==> config.mk <==
export PLATFORM = asap7
export DESIGN_NAME = i2c_eeprom_slave
export DESIGN_NICKNAME = d
export VERILOG_FILES = /design/src/rtl/i2c_eeprom_pkg.sv /design/src/rtl/eeprom_mem.sv /design/src/rtl/i2c_eeprom_slave.sv
export SDC_FILE = /design/constraint.sdc
export NUM_CORES = 2
export LEC_CHECK = 0
export BUFFER_PORTS_ARGS = -buffer_cell BUFx2_ASAP7_75t_R
export CAP_MARGIN = 20
export CELL_PAD_IN_SITES_DETAIL_PLACEMENT = 0
export CELL_PAD_IN_SITES_GLOBAL_PLACEMENT = 2
export CORE_MARGIN = 2
export CORE_UTILIZATION = 46
export CORNER = WC
export DETAILED_ROUTE_END_ITERATION = 7
export GPL_ROUTABILITY_DRIVEN = 0
export PLACE_DENSITY = 0.87
export SLEW_MARGIN = 20
export SYNTH_ARGS = -nofsm -noshare
export SYNTH_HDL_FRONTEND = slang
export SYNTH_HIERARCHICAL = 1
export SYNTH_MINIMUM_KEEP_SIZE = 0
export SYNTH_SLANG_ARGS = --single-unit
==> constraint.sdc <==
# times in ps, capacitances in fF
create_clock -name CLK_50M -period 1264 [get_ports CLK_50M]
set_input_delay 189.6 -clock CLK_50M [delete_from_list [all_inputs] [get_ports CLK_50M]]
set_output_delay 189.6 -clock CLK_50M [all_outputs]
set_load 0.5 [all_outputs]
==> src/rtl/i2c_eeprom_pkg.sv <==
// Shared state encoding and bus constants for the I2C EEPROM responder.
package i2c_eeprom_pkg;

  typedef enum logic [3:0] {
    ST_IDLE,
    ST_DEV,
    ST_DEV_ACK,
    ST_WADDR,
    ST_WADDR_ACK,
    ST_WDATA,
    ST_WDATA_ACK,
    ST_RDATA,
    ST_RD_MACK
  } state_t;

  localparam logic       ACK              = 1'b0;
  localparam logic       NACK             = 1'b1;
  localparam logic [6:0] DEV_ADDR_DEFAULT = 7'h50;

endpackage

==> src/rtl/eeprom_mem.sv <==
// Single-port byte RAM with registered read; contents survive reset.
module eeprom_mem
  import i2c_eeprom_pkg::*;
#(
  parameter int DEPTH = 256,
  parameter int AW    = 8
) (
  input  logic          clk_sys,
  input  logic          we,
  input  logic [AW-1:0] addr,
  input  logic [7:0]    wdata,
  output logic [7:0]    rdata
);

  logic [7:0] mem [DEPTH];

  always_ff @(posedge clk_sys) begin
    if (we) mem[addr] <= wdata;
    rdata <= mem[addr];
  end

endmodule

==> src/rtl/i2c_eeprom_slave.sv <==
// 24C02-style I2C EEPROM responder, oversampling SCL/SDA on CLK_50M.
// MEM_DEPTH is expected to be a power of two no larger than 256.
//
// state        | meaning
// ST_IDLE      | bus free or transfer not addressed to us
// ST_DEV       | shifting in device address + R/W
// ST_DEV_ACK   | ACK slot after matched device address
// ST_WADDR     | shifting in word address
// ST_WADDR_ACK | ACK slot after word address
// ST_WDATA     | shifting in a write data byte
// ST_WDATA_ACK | ACK slot after a committed data byte
// ST_RDATA     | driving a read byte MSB first
// ST_RD_MACK   | master ACK/NACK slot after a read byte
module i2c_eeprom_slave
  import i2c_eeprom_pkg::*;
#(
  parameter logic [6:0] DEV_ADDR  = DEV_ADDR_DEFAULT,
  parameter int         MEM_DEPTH = 256
) (
  input  logic CLK_50M,
  input  logic RSTn,
  input  logic SCL,
  input  logic SDA_IN,
  output logic SDA_OE,
  output logic BUSY,
  output logic WR_PULSE
);

  localparam int AW = $clog2(MEM_DEPTH);

  logic [1:0]    scl_sync, sda_sync;
  logic          scl_d, sda_d, scl_q, sda_q;
  logic          scl_rise, scl_fall, start_ev, stop_ev;

  state_t        state, state_n;
  logic [2:0]    bit_cnt, bit_cnt_n;
  logic [7:0]    shreg, shreg_n, byte_in, rdata;
  logic [AW-1:0] ptr, ptr_n, ptr_inc;
  logic          oe, oe_n, busy, busy_n, rw, rw_n;
  logic          mem_we, wr_pulse;

  always_ff @(posedge CLK_50M) begin
    if (!RSTn) begin
      scl_sync <= 2'b11;
      sda_sync <= 2'b11;
      scl_d    <= 1'b1;
      sda_d    <= 1'b1;
    end else begin
      scl_sync <= {scl_sync[0], SCL};
      sda_sync <= {sda_sync[0], SDA_IN};
      scl_d    <= scl_sync[1];
      sda_d    <= sda_sync[1];
    end
  end

  assign scl_q    = scl_sync[1];
  assign sda_q    = sda_sync[1];
  assign scl_rise = scl_q & ~scl_d;
  assign scl_fall = ~scl_q & scl_d;
  assign start_ev = scl_q & scl_d & sda_d & ~sda_q;
  assign stop_ev  = scl_q & scl_d & ~sda_d & sda_q;

  assign byte_in = {shreg[6:0], sda_q};
  assign ptr_inc = ptr + AW'(1);

  eeprom_mem #(
    .DEPTH (MEM_DEPTH),
    .AW    (AW)
  ) u_mem (
    .clk_sys (CLK_50M),
    .we      (mem_we),
    .addr    (ptr),
    .wdata   (byte_in),
    .rdata   (rdata)
  );

  always_ff @(posedge CLK_50M) begin
    if (!RSTn) begin
      state    <= ST_IDLE;
      bit_cnt  <= '0;
      shreg    <= '0;
      ptr      <= '0;
      oe       <= 1'b0;
      busy     <= 1'b0;
      rw       <= 1'b0;
      wr_pulse <= 1'b0;
    end else begin
      state    <= state_n;
      bit_cnt  <= bit_cnt_n;
      shreg    <= shreg_n;
      ptr      <= ptr_n;
      oe       <= oe_n;
      busy     <= busy_n;
      rw       <= rw_n;
      wr_pulse <= mem_we;
    end
  end

  always_comb begin
    state_n   = state;
    bit_cnt_n = bit_cnt;
    shreg_n   = shreg;
    ptr_n     = ptr;
    oe_n      = oe;
    busy_n    = busy;
    rw_n      = rw;
    mem_we    = 1'b0;
    if (start_ev) begin
      state_n   = ST_DEV;
      bit_cnt_n = '0;
    end else if (stop_ev) begin
      state_n   = ST_IDLE;
      bit_cnt_n = '0;
      oe_n      = 1'b0;
      busy_n    = 1'b0;
    end else begin
      case (state)
        ST_DEV, ST_WADDR, ST_WDATA: begin
          if (scl_fall) oe_n = 1'b0;
          if (scl_rise) begin
            shreg_n   = byte_in;
            bit_cnt_n = bit_cnt + 3'd1;
            if (bit_cnt == 3'd7) begin
              if (state == ST_DEV) begin
                if (byte_in[7:1] == DEV_ADDR) begin
                  state_n = ST_DEV_ACK;
                  rw_n    = byte_in[0];
                  busy_n  = 1'b1;
                end else begin
                  state_n = ST_IDLE;
                  busy_n  = 1'b0;
                end
              end else if (state == ST_WADDR) begin
                ptr_n   = byte_in[AW-1:0];
                state_n = ST_WADDR_ACK;
              end else begin
                mem_we  = 1'b1;
                ptr_n   = ptr_inc;
                state_n = ST_WDATA_ACK;
              end
            end
          end
        end
        // First fall of an ACK slot pulls SDA low, the second one ends the slot.
        ST_DEV_ACK, ST_WADDR_ACK, ST_WDATA_ACK: begin
          if (scl_fall) begin
            if (!oe) begin
              oe_n = 1'b1;
            end else begin
              oe_n      = 1'b0;
              bit_cnt_n = '0;
              if (state == ST_DEV_ACK && rw) begin
                shreg_n = rdata;
                oe_n    = ~rdata[7];
                ptr_n   = ptr_inc;
                state_n = ST_RDATA;
              end else if (state == ST_DEV_ACK) begin
                state_n = ST_WADDR;
              end else begin
                state_n = ST_WDATA;
              end
            end
          end
        end
        ST_RDATA: begin
          if (scl_fall) begin
            if (bit_cnt == 3'd7) begin
              oe_n      = 1'b0;
              bit_cnt_n = '0;
              state_n   = ST_RD_MACK;
            end else begin
              bit_cnt_n = bit_cnt + 3'd1;
              shreg_n   = {shreg[6:0], shreg[7]};
              oe_n      = ~shreg[6];
            end
          end
        end
        // A NACK leaves on the rise, so any fall seen here follows an ACK.
        ST_RD_MACK: begin
          if (scl_rise && sda_q == NACK) begin
            state_n = ST_IDLE;
            busy_n  = 1'b0;
          end else if (scl_fall) begin
            shreg_n   = rdata;
            oe_n      = ~rdata[7];
            ptr_n     = ptr_inc;
            bit_cnt_n = '0;
            state_n   = ST_RDATA;
          end
        end
        default: ;
      endcase
    end
  end

  assign SDA_OE   = oe;
  assign BUSY     = busy;
  assign WR_PULSE = wr_pulse;

endmodule

* After elaboration in Yosys (flattened, before gate mapping)
Memories as Yosys holds them, arrays and structs flattened. A register that Yosys moved wholly into a read port is not among the register bits. Index checks and enable logic that the tools add are counted.
Word-level totals: flip-flop bits (word level) 33, bits in latches 0, memory bits (writable) 2048, bits in read-only memories 0, bits of input ports 4, output and inout bits 3, logic and storage cells 157, memories kept 1
Cells by class: add/sub/neg operators 2, multiply operators 0, div/mod/pow operators 0, magnitude comparators 0, eq/ne operators 38, shifts and indexed selects 0, multiplexer cells 69, bitwise operators 16, reductions and logical operators 18
Memory list:
- u_mem.mem | depth 256, bits a word 8, rd ports 1, clocked after memory_dff 1, write ports 1, RTL line eeprom_mem.sv:15 | logic [7:0] mem [DEPTH];
Operator list (number):
- $mux 8 | 17
- $mux 4 | 9
- $pmux 8 s4 | 1
- $ne 3x3->1 const B | 10
- $mux 3 | 9
- $mux 1 | 26
- $ne 4x4->1 const B | 6
- $pmux 8 s3 | 1
- $ne 2x2->1 const B | 11
- $reduce_and 11->1 | 2
- $reduce_and 7->1 | 3
- $eq 4x3->1 const B | 4
- $pmux 4 s4 | 1
- $reduce_and 8->1 | 2
- $pmux 3 s4 | 1
- $not 1->1 | 9
- $reduce_or 3->1 | 3
- $add 8x1->8 const B | 1
- $eq 4x2->1 const B | 2
- $and 1x1->1 | 7
- $eq 7x7->1 const B | 1
- $reduce_and 6->1 | 1
- $reduce_bool 3->1 | 2
- $reduce_bool 6->1 | 1
- 11 further kinds | 13

* Logic depth before layout (Yosys ltp)
depth after elaboration 10, depth in mapped cells 15, mapped depth without buffers 10

* Hierarchy
Netlist, hierarchy kept.
Modules (own cells, without submodules):
- eeprom_mem | times used 1, cells each 10990, area each 1384.648 sq um, seq. area each 599.530 sq um
- i2c_eeprom_slave | times used 1, cells each 295, area each 35.211 sq um, seq. area each 9.623 sq um

* Worst setup path after synthesis
No wires, ideal clock.
path type register to register, start reg state[0], end mem u_mem.mem[112][6], setup time 9.3 ps, arrival time 644.0 ps, data required time 1254.7 ps, setup slack 610.7 ps, cell stages (with the launch flop) 16, path buffers 6, clock period less this slack 653.3 ps, cell sequence DFFHQNx1 > BUFx12f > INVx6 > OA211x2 > BUFx6f > AND3x1 > INVx1 > OR3x1 > BUFx3 > OR2x2 > BUFx3 > BUFx4f > NOR2x2 > BUFx3 > NOR2x1 > AO21x1
On the way: cells in the longest elaborated chain, start to end 10, elaborated cells between the ends (all ways) 13, classes of those cells 3 x eq/ne; 9 x mux; 1 x reduce/logical
Ends and longest elaborated chain:
- start: declaration | RTL line i2c_eeprom_slave.sv:35 | state_t state, state_n;
- start signal: assignment | RTL line i2c_eeprom_slave.sv:88 | state <= state_n;
- $eq 4x2->1 | RTL line i2c_eeprom_slave.sv:117, i2c_eeprom_slave.sv:133
- $mux 1 | RTL line i2c_eeprom_slave.sv:133 | end else if (state == ST_WADDR) begin
- $mux 1 | RTL line i2c_eeprom_slave.sv:124 | if (state == ST_DEV) begin
- $mux 1 | RTL line i2c_eeprom_slave.sv:123 | if (bit_cnt == 3'd7) begin
- $mux 1 | RTL line i2c_eeprom_slave.sv:120 | if (scl_rise) begin
- $mux 1 (*) | RTL line i2c_eeprom_slave.sv:117 | case (state)
- $mux 1 (*) | RTL line i2c_eeprom_slave.sv:111 | end else if (stop_ev) begin
- $mux 1 (*) | RTL line i2c_eeprom_slave.sv:108 | if (start_ev) begin
- net mem_we | RTL line i2c_eeprom_slave.sv:40 | logic mem_we, wr_pulse;
- $mux 1 (*) | RTL line eeprom_mem.sv:18 | if (we) mem[addr] <= wdata;
- $mux 1 (implied by the code) (*) | RTL line eeprom_mem.sv:18
- end: declaration | RTL line eeprom_mem.sv:15
The timed path passes the listed nets; every way through them passes the cells marked *.

==> flow_metrics.py <==
metrics = {
    "finish": {
        "multiInputGateArea_um2": 676,
        "n_fill_cell": 14800,
        "antenna_cells": 0,
        "syn_to_final_growth_pct": 1.95,
        "final_cell_mix": "AO21x1, DFFHQNx1, NOR2x1, NAND2x1, INVx1",
        "final_common_cell": "AO21x1",
        "final_util": 0.472,
        "fin_nets": 10600,
        "seq_area_um2": 609,
        "drive_gt1_frac": 0.197,
    },
    "worst_setup_path": {
        "start_kind": "flop",
        "r2r_slack_ps": 314,
        "r2r_cells": 9,
        "reg2reg_from": "ptr[1]$_SDFFE_PN0P_",
        "cp_top_family": "buffers and inverters",
        "path_class": "flop to flop",
        "path_buf_inv": 4,
        "cp_max_fo": 76,
        "critPathSlowestCell": "BUFx5",
        "cp.arrival_ps": 1073,
        "crit_chain": "INVx4 > BUFx6f > BUFx5 > BUFx2 > OA211x2 > OA33x2 > AO21x1 > AND4x1 > OA211x2",
        "worstSetupEndpointType": "flop",
        "rr_endpoint": "u_mem/rdata[6]$_DFF_P_",
        "critPathMaxStageDelay_ps": 143,
        "worstSetupStartpoint": "ptr[1]$_SDFFE_PN0P_",
        "path_common_cell": "OA211x2",
        "required_ps": 1387,
    },
    "grt": {
        "first_global_vias": 80700,
        "grt_overflow": 0,
        "grt_pass1_wl_um": 49000,
        "grt_use_total": 0.109,
        "grt_max_degree": 98,
    },
    "timing": {
        "finalSetupViolations": 0,
        "slew_headroom": 0.0240,
        "rsz0062_at_grt": "no",
        "worst_slew_pin_slew_ps": 312,
        "slew_violations": 0,
        "clock-skew-final_ps": 20.9,
        "min_period_ps": 950,
        "fin_crit_sh": 0.751,
        "hold_ws_ps": 68.1,
        "hold_violations": 0,
        "finalSetupTns_ps": 0,
        "fmaxAchievable_ghz": 1.05,
    },
    "power_and_ir_drop": {
        "powerDensity_mw_per_mm2": 2680,
        "p_seq_frac": 0.403,
        "p_clk_frac": 0.380,
        "switching_share": 0.269,
        "p_leak_nw": 18800,
        "p_int_mw": 2.82,
        "switchingPower_mw": 1.04,
        "ir_worst_vdd_v": 0.00169,
        "pwr-share-comb": 0.217,
    },
    "yosys": {
        "yosysWarnings": 33,
        "async_reset_ff_frac": 0,
        "ys_dominant_reg_cell": "DFFHQNx1",
        "synthCells": 11300,
        "syn_area_mm2": 0.00142,
        "syn-num-nets": 11300,
        "seq_area_frac_synth": 0.429,
        "syn_avg_cell_area_um2": 0.126,
        "ys_seq_elements": 2089,
        "ys_types": 44,
    },
    "drt": {
        "wl_m3_um": 16400,
        "vias_per_cell": 8.40,
        "wl_um": 33800,
        "vias": 95200,
        "ant_nets": 0,
        "dr_wl_m4_um": 3210,
        "drt_pass1_iterations": 5,
        "drt-initial-drc-count": 2488,
        "post-route-drc-count": 0,
        "wire_per_inst_um": 2.99,
        "wl_m2_um": 13700,
    },
    "clocking": {
        "cts_hold_buf": 0,
        "cts_setup_buffers": 0,
        "cts-root-buf": "BUFx16f",
        "numClockSinks": 2089,
        "ctsLongestPathBuffers": 3,
        "cts_buffers": 115,
        "cts_tree": "done",
        "path_clk_slew_ps": 22,
        "insertion_delay_ps": 156,
        "cts-resized-gates": 0,
        "htree_levels": 3,
    },
    "floorplan": {
        "initial_core_util": 0.463,
        "num_rows": 205,
        "die_h_um": 59.6,
        "die_x_um": 59.6,
        "dieArea_mm2": 0.00355,
        "coreArea_mm2": 0.00307,
        "io_pins": 7,
    },
    "run_status": {
        "status": "finished, final reports clean",
    },
    "min_path": {
        "worstHoldEndpoint": "sda_sync[1]$_SDFF_PN1_",
        "hold_path_depth": 1,
        "hp-start": "sda_sync[0]$_SDFF_PN1_",
        "holdCritPathClass": "flop to flop",
    },
    "placed_design": {
        "hpwl_um": 20500,
        "port_buffers": 6,
    },
    "run": {
        "cap_violations": 0,
    },
}
[layer usage]
metal,part of all wire,GRT usage,up-vias
M7,0.000089,0,-
M6,0.00030,0,3
M5,0.018,0.0144,13
M4,0.095,0.0192,344
M3,0.48,0.225,5424
M2,0.40,0.271,53300
M1,-,-,36100
[power by group through the flow]
| stage | Combinational [mW] | Clock (mW) | Sequential [mW] |
|---|---|---|---|
| floorplan | 0.749 | 0 | 1.61 |
| global placement | 0.825 | 0 | 1.62 |
| detailed placement | 0.825 | 0 | 1.62 |
| CTS | 0.828 | 1.48 | 1.57 |
| global route | 0.876 | 1.53 | 1.56 |
| finish | 0.844 | 1.47 | 1.57 |
[cell usage after synthesis (2+ instances only)]
cell,number,area [um^2]
NOR2x2,40,5.83
NOR2x1,2002,175
OA22x2,10,1.46
AND4x1,44,4.49
BUFx4f,37,4.32
OA21x2,85,8.68
OR3x1,39,3.41
DFFHQNx1,2089,609
BUFx2,734,53.5
BUFx3,160,14.0
OAI22x1,3,0.437
AND2x4,38,5.54
AOI21x1,3,0.350
OR4x1,5,0.510
AND3x1,68,5.95
OA33x2,256,37.3
BUFx12f,27,7.09
AO32x1,7,0.816
BUFx6f,61,8.89
OAI21x1,2,0.233
AND2x2,130,11.4
NAND2x1,1136,99.4
INVx1,1077,47.1
OR2x2,29,2.54
OA211x2,1051,123
AOI221x1,2,0.408
AO21x1,2133,187
[state kept, by name (all words and copies together) (netlist names)]
signal / count
u_mem/mem: 2048
bit_cnt: 3
shreg: 8
ptr: 8
scl_d: 1
state: 4
sda_d: 1
WR_PULSE: 1
u_mem/rdata: 8
BUSY: 1
rw: 1
SDA_OE: 1
sda_sync: 2
scl_sync: 2
[logic make-up after synthesis]
kind of cell,Yosys count,share of synthesized area
and+or+nand+nor,3540,0.222
AOI/OAI and AO/OA,3556,0.253
DFF,2089,0.429
buffers and inverters,2099,0.0952
xor gates and xnor gates,1,0.000113
[how the worst max path moves through the flow]
stage	end	cells after the start
finish	u_mem/rdata[6]$_DFF_P_	9
global route	u_mem/mem[40][0]$_DFFE_PP_	10
CTS	u_mem/rdata[2]$_DFF_P_	10
detailed placement	u_mem/rdata[2]$_DFF_P_	9
global placement	u_mem/mem[56][5]$_DFFE_PP_	8
floorplan	u_mem/mem[112][6]$_DFFE_PP_	15
[area by class of cell]
| class | count | area share |
|---|---|---|
| inverters | 1079 | 0.0330 |
| repair buffers | 229 | 0.0196 |
| multi-input cells | 7097 | 0.467 |
| flip-flops and latches | 2089 | 0.421 |
| well taps | 617 | 0.0124 |
| clock buffers | 186 | 0.0446 |
| clock inverters | 30 | 0.00290 |
[through the flow]
stage	instances	setup WS (ps)	power [mW]	cell area [um^2]
detailed placement	11100	311	2.44	1370
global route	11300	288	3.97	1450
global placement	11000	305	2.44	1360
floorplan	11300	611	2.36	1420
CTS	11300	311	3.87	1440
finish	11300	314	3.88	1450
[worst reg2reg max path, stage by stage (launching register included)]
cell and delay [ps]:
DFFHQNx1 104, INVx4 91, BUFx6f 127, BUFx5 155
BUFx2 143, OA211x2 85, OA33x2 40, AO21x1 37
AND4x1 83, OA211x2 64
Power figures use the tool's default switching activity.
